**src/rtl/alu_pkg.sv**
```systemverilog
// Shared ALU control encodings for the MIPS datapath bit-slices.
package alu_pkg;

  localparam logic [3:0] OP_AND = 4'b0000;
  localparam logic [3:0] OP_OR  = 4'b0001;
  localparam logic [3:0] OP_ADD = 4'b0010;
  localparam logic [3:0] OP_SUB = 4'b0110;
  localparam logic [3:0] OP_SLT = 4'b0111;
  localparam logic [3:0] OP_NOR = 4'b1100;

endpackage

```
**src/rtl/full_adder.sv**
```systemverilog
// Single-bit combinational full adder used as the carry-chain element of an ALU slice.
module full_adder (
  input  logic i_a,
  input  logic i_b,
  input  logic i_cin,
  output logic o_sum,
  output logic o_cout
);

  assign o_sum  = i_a ^ i_b ^ i_cin;
  assign o_cout = (i_a & i_b) | (i_a & i_cin) | (i_b & i_cin);

endmodule

```
**src/rtl/one_bit_alu.sv**
```systemverilog
// One registered bit-slice of the MIPS word ALU (AND/OR/ADD/SUB/SLT/NOR, carry in/out).
// Optional ONE_BIT_ALU_SET_OUT_EN adds a registered raw-sum 'set' output for the MSB slice.
module one_bit_alu
  import alu_pkg::*;
(
  input  logic       clk,
  input  logic       rst_n,
  input  logic [3:0] op,
  input  logic       a,
  input  logic       b,
  input  logic       cin,
  input  logic       less,
  input  logic       sub,
`ifdef ONE_BIT_ALU_SET_OUT_EN
  output logic       set,
`endif
  output logic       r,
  output logic       cout
);

  // Inputs are sampled every rising edge with no enable and no handshake;
  // r/cout (and set) reflect the inputs of the previous cycle.
  logic w_bb;
  logic w_sum;
  logic w_c;
  logic w_r;
  logic r_r;
  logic r_cout;

  // sub is taken as given: the slice never re-derives it from op.
  assign w_bb = b ^ sub;

  full_adder u_full_adder (
    .i_a    (a),
    .i_b    (w_bb),
    .i_cin  (cin),
    .o_sum  (w_sum),
    .o_cout (w_c)
  );

  always_comb begin
    w_r = 1'b0;
    case (op)
      OP_AND:  w_r = a & b;
      OP_OR:   w_r = a | b;
      OP_ADD:  w_r = w_sum;
      OP_SUB:  w_r = w_sum;
      OP_SLT:  w_r = less;
      OP_NOR:  w_r = ~(a | b);
      default: w_r = 1'b0;
    endcase
  end

  // Carry is registered for every op so the chain never depends on decode.
  always_ff @(posedge clk or negedge rst_n) begin
    if (!rst_n) begin
      r_r    <= 1'b0;
      r_cout <= 1'b0;
    end else begin
      r_r    <= w_r;
      r_cout <= w_c;
    end
  end

  assign r    = r_r;
  assign cout = r_cout;

`ifdef ONE_BIT_ALU_SET_OUT_EN
  logic r_set;

  always_ff @(posedge clk or negedge rst_n) begin
    if (!rst_n) begin
      r_set <= 1'b0;
    end else begin
      r_set <= w_sum;
    end
  end

  assign set = r_set;
`endif

endmodule

```
**config.mk**
```make
export PLATFORM = asap7
export DESIGN_NAME = one_bit_alu
export DESIGN_NICKNAME = d
export VERILOG_FILES = /design/src/rtl/alu_pkg.sv /design/src/rtl/full_adder.sv /design/src/rtl/one_bit_alu.sv
export SDC_FILE = /design/constraint.sdc
export NUM_CORES = 1
export LEC_CHECK = 0
export BUFFER_PORTS_ARGS = -buffer_cell BUFx3_ASAP7_75t_R
export CAP_MARGIN = 30
export CORE_AREA = 0.8 0.8 4.9 5.1
export CORNER = TC
export DETAILED_ROUTE_END_ITERATION = 8
export DIE_AREA = 0 0 5.7 5.9
export GPL_TIMING_DRIVEN = 0
export REMOVE_ABC_BUFFERS = 1
export SLEW_MARGIN = 10
export SYNTH_ARGS = -nofsm -noshare
export SYNTH_HDL_FRONTEND = slang
export SYNTH_SLANG_ARGS = --single-unit
```
**constraint.sdc**
```tcl
# times in ps, capacitances in fF
create_clock -name clk -period 300 [get_ports clk]
set_clock_uncertainty 20 [all_clocks]
set_input_delay 30 -clock clk [delete_from_list [all_inputs] [get_ports clk]]
set_output_delay 30 -clock clk [all_outputs]
set_load 1 [all_outputs]
```
==> results of run 1 <==
==> through the flow <==
stage	worst slack, ps	hold WS [ps]	total power, mW	cells	util
2_1_floorplan	94.3	-11.2	0.0115	20	-
3_3_place_gp	68.7	1.03	0.0172	62	0.260
3_5_place_dp	68.0	1.07	0.0172	62	0.260
4_1_cts	103	10.4	0.0324	68	0.287
5_1_grt	95.7	12.4	0.0337	68	0.287
6_report	104	10.6	0.0318	68	0.287
==> critical path, stage by stage <==
cell and delay, ps:
BUFx3 18, XOR2x2 35, FAx1 43, NOR2x1 15
OA211x2 32, OR3x1 29
==> power breakdown <==
part	switching (mW)	internal, mW	leakage [nW]
registers	0.000188	0.00685	0.334
clock network	0.00420	0.00996	0.205
logic	0.00419	0.00644	2.56
total	0.00857	0.0232	3.10
==> flip-flops by register name (all words and copies together), names as in the netlist <==
name,flops
r,1
cout,1
==> synth_stat cells <==
library cell	instances	area [µm²]
AND4x1	1	0.102
MAJx2	1	0.131
AND3x1	2	0.175
OA211x2	1	0.117
NOR2x1	4	0.350
XOR2x2	1	0.160
DFFASRHQNx1	2	0.758
INVx1	4	0.175
FAx1	1	0.204
OR3x1	1	0.0875
TIEHIx1	1	0.0437
==> how the worst max path moves through the flow <==
stage	end	slack, ps	cells after the start	from
6_report	r	104	6	b
5_1_grt	r	96	6	b
4_1_cts	r	103	6	b
3_5_place_dp	r	68	6	b
3_3_place_gp	r	69	6	b
2_1_floorplan	r	94	5	sub
==> area by class of cell <==
type / instances / area, µm² / area share
Sequential cell: 2 / 0.758 / 0.161
Timing Repair Buffer: 15 / 1.27 / 0.269
Tie cell: 2 / 0.0875 / 0.0186
Inverter: 4 / 0.175 / 0.0372
Clock buffer: 3 / 0.219 / 0.0464
Multi-Input combinational cell: 12 / 1.33 / 0.282
Tap cell: 30 / 0.875 / 0.186
==> cell families after synthesis <==
kind of cell	count (synthesis)	synth area share
simple gates	8	0.310
buf+inv	4	0.0759
fa+ha+maj	2	0.146
flops	2	0.329
compound gates	1	0.0506
xor+xnor	1	0.0696
other cells	1	0.0190
==> layer usage <==
metal  GRT usage  up-vias
M1             -       94
M2        0.0303       98
M3        0.0394       16
M4        0.0222        9
M5        0.0237        0
M6             0        0
M7             0        -
==> impl_metrics.py, run 1 <==
metrics = {
    "pwr": {
        "p_leak_nw": 3.10,
        "ir_drop_uv": 1480,
        "power-per-cell-area_nw_per_um2": 6760,
    },
    "die": {
        "fp.dieW_um": 5.70,
        "die_area_um2": 33.6,
        "die_y_um": 5.90,
        "core-area_um2": 16.4,
        "ios": 13,
        "start_util": 0.140,
        "rows": 15,
    },
    "finish": {
        "fillers": 86,
        "final_common_cell": "BUFx3",
        "layout.nets": 52,
        "area_delta_synth_final_pct": 104,
        "design_area_um2": 4.71,
        "diodes": 0,
        "mostFrequentLayoutCells": "BUFx3, BUFx2, INVx1, NOR2x1",
        "drive_gt1_frac": 0.553,
    },
    "drt": {
        "drc": 0,
        "wl_m4_um": 5,
        "postRouteWirelength_um": 49,
        "vias": 217,
        "wire_per_inst_um": 0.721,
        "postRouteAntennaNets": 0,
        "drtPass1Iterations": 2,
        "vias_per_cell": 3.19,
        "wl_m3_um": 22,
        "m2_length_um": 15,
        "routed.top_layer": "M5",
        "detailedRoute.firstIterationViolations": 4,
    },
    "timing": {
        "hold_viol": 0,
        "max_freq_mhz": 5090,
        "slew_violations": 0,
        "final-setup-viol-count": 0,
        "tns_ps": 0,
        "tightest_slew_ps": 44.2,
        "max-slew-margin-rel": 0.862,
        "fin_crit_sh": 0.655,
        "fin_crit_ps": 196,
        "rsz0062_at_grt": "false",
    },
    "global_routing": {
        "gr-total-overflow": 0,
        "grt_pass1_vias": 251,
        "grtUsageTotal": 0.0228,
        "grt_max_degree": 5,
        "grt_pass1_wl_um": 85,
    },
    "setup_path": {
        "startpoint_type": "input pin",
        "critPathRequiredTime_ps": 305,
        "arrival_ps": 201,
        "worst_setup_path_end_kind": "flip-flop",
        "crit_fanout": 3,
        "critPathKind": "in2reg",
    },
    "cts": {
        "cts.sinks": 2,
        "postCtsSetupBuffers": 0,
        "root_buffer": "BUFx2",
        "hold_buffers": 3,
        "ctsResizeCount": 0,
        "cts_buffers": 3,
        "clock_path_buffers": 2,
        "clkTransAtPathRegs_ps": 7,
        "h-tree-depth": 1,
        "cts_tree": "built",
    },
    "min_path": {
        "hold_end": "cout",
        "min-delay-start": "cin",
        "holdPathStages": 3,
        "holdCritPathClass": "in2reg",
    },
    "synth": {
        "synth_seq_cells": 2,
        "syn_inst": 19,
        "ys.warnings.count": 1,
        "syn_area_um2": 2.30,
        "avgSynthCellArea_um2": 0.121,
        "seq_area_frac_synth": 0.329,
        "ys_types": 11,
    },
    "placed_design": {
        "post-dp-hpwl_um": 43.9,
        "port_buffers": 12,
        "gp_congestion": 0.458,
        "dpl_cell_area_um2": 4.27,
    },
    "flow_run": {
        "cap_violations": 0,
    },
    "outcome": {
        "status": "finished clean",
    },
}
(Power assumes the default switching activity.)
==> run 2: changes to the inputs <==
==> constraint.sdc (replaced) <==
# times in ps, capacitances in fF
create_clock -name clk -period 180 [get_ports clk]
set_clock_uncertainty 20 [all_clocks]
set_input_delay 18 -clock clk [delete_from_list [all_inputs] [get_ports clk]]
set_output_delay 18 -clock clk [all_outputs]
set_load 1 [all_outputs]
==> run 2 against run 1 <==
Cell area rose by 9.9%; wire length is the same; critical path depth did not move; power increased by 76%; combinational power grew 95%; flip-flop and latch count unchanged; die area did not move; critical path type unchanged; critical endpoint unchanged; largest power group unchanged; highest routed layer unchanged.
==> impl_metrics.py, run 2 (synthesis gave the netlist of run 1 again) <==
metrics = {
    "timing": {
        "whs_ps": 0.904,
        "rsz0062_at_grt": "true",
        "fin_crit_sh": 0.984,
        "hold_viol": 0,
        "tightest_slew_ps": 43.8,
        "max_freq_mhz": 5650,
        "max-slew-margin-rel": 0.863,
        "timing.final.ws_setup_ps": 2.91,
        "slew_violations": 0,
        "final-setup-viol-count": 0,
        "fin_crit_ps": 177,
    },
    "drt": {
        "drc": 0,
        "drtPass1Iterations": 2,
        "vias_per_cell": 3.24,
        "postRouteAntennaNets": 0,
        "detailedRoute.firstIterationViolations": 4,
        "postRouteWirelength_um": 49,
        "vias": 230,
        "wire_per_inst_um": 0.690,
    },
    "placed_design": {
        "dp_slack_ps": -40.0,
        "port_buffers": 12,
        "dpl_cell_area_um2": 4.27,
        "gp_congestion": 0.458,
        "post-dp-hpwl_um": 43.9,
    },
    "pwr": {
        "p_leak_nw": 3.74,
        "ir_drop_uv": 2410,
        "power-per-cell-area_nw_per_um2": 10800,
    },
    "cts": {
        "cts.sinks": 2,
        "cts_buffers": 3,
        "clkTransAtPathRegs_ps": 7,
        "cts_tree": "built",
        "root_buffer": "BUFx2",
        "h-tree-depth": 1,
        "clock_path_buffers": 2,
    },
    "die": {
        "rows": 15,
        "fp.dieW_um": 5.70,
        "die_area_um2": 33.6,
        "ios": 13,
        "die_y_um": 5.90,
        "core-area_um2": 16.4,
        "start_util": 0.140,
    },
    "finish": {
        "mostFrequentLayoutCells": "BUFx3, BUFx2, INVx1, NOR2x1",
        "area_delta_synth_final_pct": 125,
        "diodes": 0,
        "drive_gt1_frac": 0.585,
        "design_area_um2": 5.18,
        "layout.nets": 55,
        "final_common_cell": "BUFx3",
    },
    "outcome": {
        "status": "finished clean",
    },
    "global_routing": {
        "grt_pass1_wl_um": 87,
        "grt_pass1_vias": 271,
        "grtUsageTotal": 0.0230,
        "grt_max_degree": 5,
        "gr-total-overflow": 0,
    },
    "setup_path": {
        "worst_setup_path_end_kind": "flip-flop",
        "crit_fanout": 1,
        "startpoint_type": "input pin",
        "critPathRequiredTime_ps": 185,
        "critPathKind": "in2reg",
        "arrival_ps": 182,
    },
    "flow_run": {
        "cap_violations": 0,
    },
    "min_path": {
        "holdCritPathClass": "in2async",
    },
}
[run 2: metrics by stage]
step	TNS [ps]	std cells	power [mW]	util
final	0	71	0.0560	0.316
after global routing	-4.42	71	0.0592	0.316
after CTS	-1.54	71	0.0571	0.316
after detailed placement	-40.0	62	0.0287	0.260
after global placement	-39.3	62	0.0286	0.260
after floorplan	-13.7	20	0.0192	-
[run 2: worst max-delay path by stage]
stage               cells past startpoint  from  slack, ps  endpoint
global placement                        6     b        -39         r
finish                                  6   sub          3         r
floorplan                               5   sub        -14         r
detailed placement                      6     b        -40         r
CTS                                     6     b         -2         r
global route                            6     b         -4         r
[run 2: routing by layer]
layer	global-route usage	wire, µm	vias to the layer above
M1	-	-	100
M2	0.0281	12	103
M3	0.0414	22	18
M4	0.0234	7	9
M5	0.0237	6	0
M6	0	0	0
M7	0	0	-
[run 2: timing repair]
item / 4_1_cts / 5_1_grt
hold endpoints to repair: 3 / 0
pin swaps: 5 / 4
gates resized for setup: 5 / 0
setup buffers: 1 / 0
endpoints found under the setup margin: 1 / 1
hold buffers: 5 / 0
[run 2: worst max-delay path: stages]
cell and delay (ps):
BUFx6f 13, XOR2x2 34, FAx1 43, NOR2x1 15, OA211x2 32, OR3x1 27
[run 2: final cells by class]
cell class	instances	area, µm²
clock buffers	3	0.219
fillers	82	11.2
inverters	4	0.175
multi-input cells	12	1.33
flip-flops and latches	2	0.758
well taps	30	0.875
tie cells	2	0.0875
repair buffers	18	1.74
[run 2: power by group]
group	switching (mW)	internal [mW]	total, mW	leakage (nW)
Combinational	0.00740	0.0133	0.0207	3.21
Clock	0.00691	0.0166	0.0235	0.205
Sequential	0.000314	0.0114	0.0117	0.334
Total	0.0146	0.0414	0.0560	3.74
==> run 3: changes to the inputs <==
--- a/config.mk
+++ b/config.mk
@@ -7,10 +7,10 @@
 export LEC_CHECK = 0
 export BUFFER_PORTS_ARGS = -buffer_cell BUFx3_ASAP7_75t_R
 export CAP_MARGIN = 30
-export CORE_AREA = 0.8 0.8 4.9 5.1
+export CORE_AREA = 2 2 6.1 6.3
 export CORNER = TC
 export DETAILED_ROUTE_END_ITERATION = 8
-export DIE_AREA = 0 0 5.7 5.9
+export DIE_AREA = 0 0 8.1 8.3
 export GPL_TIMING_DRIVEN = 0
 export REMOVE_ABC_BUFFERS = 1
 export SLEW_MARGIN = 10
==> run 3 against run 2 <==
Critical path depth is the same; die area grew 100%; combinational power is essentially flat; sequential share of layout area is the same; via count shrank 0.43%; first-iteration DRC count shrank 25%.
==> impl_metrics.py, run 3 (synthesis gave the netlist of run 1 again) <==
metrics = {
    "cts": {
        "cts_tree": "built",
        "cts_buffers": 3,
        "cts.sinks": 2,
        "clock_path_buffers": 2,
        "h-tree-depth": 1,
        "clkTransAtPathRegs_ps": 7,
        "root_buffer": "BUFx2",
    },
    "timing": {
        "max_freq_mhz": 5620,
        "tightest_slew_ps": 43.8,
        "final-setup-viol-count": 0,
        "rsz0062_at_grt": "true",
        "fin_crit_sh": 0.988,
        "hold_viol": 0,
        "slew_violations": 0,
        "max-slew-margin-rel": 0.863,
        "fin_crit_ps": 178,
    },
    "setup_path": {
        "arrival_ps": 183,
        "critPathRequiredTime_ps": 185,
        "worstSetupStartpoint": "sub",
        "critPathKind": "in2reg",
        "startpoint_type": "input pin",
        "cp.depth": 6,
        "worst_setup_path_end_kind": "flip-flop",
        "crit_fanout": 1,
        "slowest_delay_ps": 43,
        "critical_path_buf_inv_count": 1,
        "path_cells": "BUFx6f, XOR2x2, FAx1, NOR2x1, OA211x2, OR3x1",
        "path_delay_family": "adder cells",
        "crit_slowest_cell": "FAx1",
        "crit_path_end": "r",
    },
    "placed_design": {
        "gp_congestion": 0.469,
        "dp_cells": 62,
        "post-dp-hpwl_um": 55.6,
        "port_buffers": 12,
        "dpl_cell_area_um2": 4.27,
    },
    "pwr": {
        "p_int_mw": 0.0413,
        "power_frac_comb": 0.373,
        "p_clk_frac": 0.417,
        "p_leak_nw": 3.74,
        "power-per-cell-area_nw_per_um2": 10800,
        "ir_drop_uv": 2330,
        "seqPwrFrac": 0.211,
        "p_switching_mw": 0.0143,
        "p_sw_frac": 0.257,
    },
    "drt": {
        "vias": 229,
        "postRouteWirelength_um": 61,
        "drc": 0,
        "wire_per_inst_um": 0.859,
        "vias_per_cell": 3.23,
        "postRouteAntennaNets": 0,
        "wl_m4_um": 13,
        "wl_m3_um": 18,
        "drtPass1Iterations": 2,
        "detailedRoute.firstIterationViolations": 3,
        "m2_length_um": 25,
    },
    "finish": {
        "area_delta_synth_final_pct": 125,
        "layout.nets": 55,
        "drive_gt1_frac": 0.585,
        "diodes": 0,
        "mostFrequentLayoutCells": "BUFx3, BUFx2, INVx1, NOR2x1",
        "design_area_um2": 5.18,
        "layoutNonFillerInstCount": 71,
        "final_common_cell": "BUFx3",
    },
    "global_routing": {
        "grtUsageTotal": 0.0139,
        "gr-total-overflow": 0,
        "grt_pass1_vias": 259,
        "grt_pass1_wl_um": 107,
        "grt_max_degree": 5,
    },
    "outcome": {
        "status": "finished clean",
    },
    "die": {
        "start_util": 0.142,
        "core-area_um2": 16.2,
        "die_area_um2": 67.2,
        "fp.dieW_um": 8.10,
        "die_y_um": 8.30,
        "ios": 13,
        "rows": 15,
    },
    "flow_run": {
        "cap_violations": 0,
    },
    "min_path": {
        "holdCritPathClass": "in2async",
    },
}
[run 3: cell counts in the layout (fill, tap and decap cells not counted)]
No cell type changed its count.
[run 3: repair_timing]
| item | 4_1_cts | 5_1_grt |
|---|---|---|
| pin swaps | 5 | 4 |
| gates resized for setup | 5 | 0 |
| setup buffers | 1 | 0 |
| endpoints found under the setup margin | 1 | 1 |
| hold buffers | 5 | 0 |
| hold endpoints to repair | 3 | 0 |
[run 3: final cells by class]
cell class                 instances  area [µm²]
fill                              84        11.0
tap                               30       0.875
inverter                           4       0.175
tie                                2      0.0875
clock buffer                       3       0.219
multi-input combinational         12        1.33
timing repair buffer              18        1.74
sequential                         2       0.758
[run 3: power by group through the flow]
stage               Clock [mW]  Sequential, mW  Combinational, mW
floorplan                    0          0.0118            0.00739
global placement             0          0.0118             0.0169
detailed placement           0          0.0119             0.0169
CTS                     0.0239          0.0117             0.0211
global route            0.0247          0.0118             0.0218
finish                  0.0232          0.0117             0.0208
[run 3: tightest hold or removal path: stages]
cell   delay (ps)
BUFx2          13
BUFx2          16
BUFx3          15
BUFx2          17
[run 3: worst min-delay path by stage]
stage          endpoint
5_1_grt            cout
3_5_place_dp       cout
4_1_cts            cout
3_3_place_gp          r
6_report              r
2_1_floorplan      cout
[run 3: stage by stage]
step | total power, mW | util | setup TNS [ps] | setup slack, ps | hold WS (ps)
finish | 0.0557 | 0.320 | 0 | 2.08 | 1.56
global route | 0.0583 | 0.320 | -0.484 | -0.484 | 2.34
CTS | 0.0567 | 0.320 | -3.25 | -3.25 | 0.890
detailed placement | 0.0287 | 0.264 | -39.5 | -39.5 | -11.0
global placement | 0.0287 | 0.264 | -39.4 | -39.4 | -10.9
floorplan | 0.0192 | - | -13.7 | -13.7 | -23.2
[run 3: per-layer routing]
metal | up-vias | GRT usage | share of wire
M4 | 5 | 0.0210 | 0.21
M7 | - | 0 | 0
M3 | 16 | 0.0190 | 0.30
M5 | 0 | 0.00871 | 0.066
M6 | 0 | 0 | 0
M2 | 108 | 0.0222 | 0.41
M1 | 100 | - | -
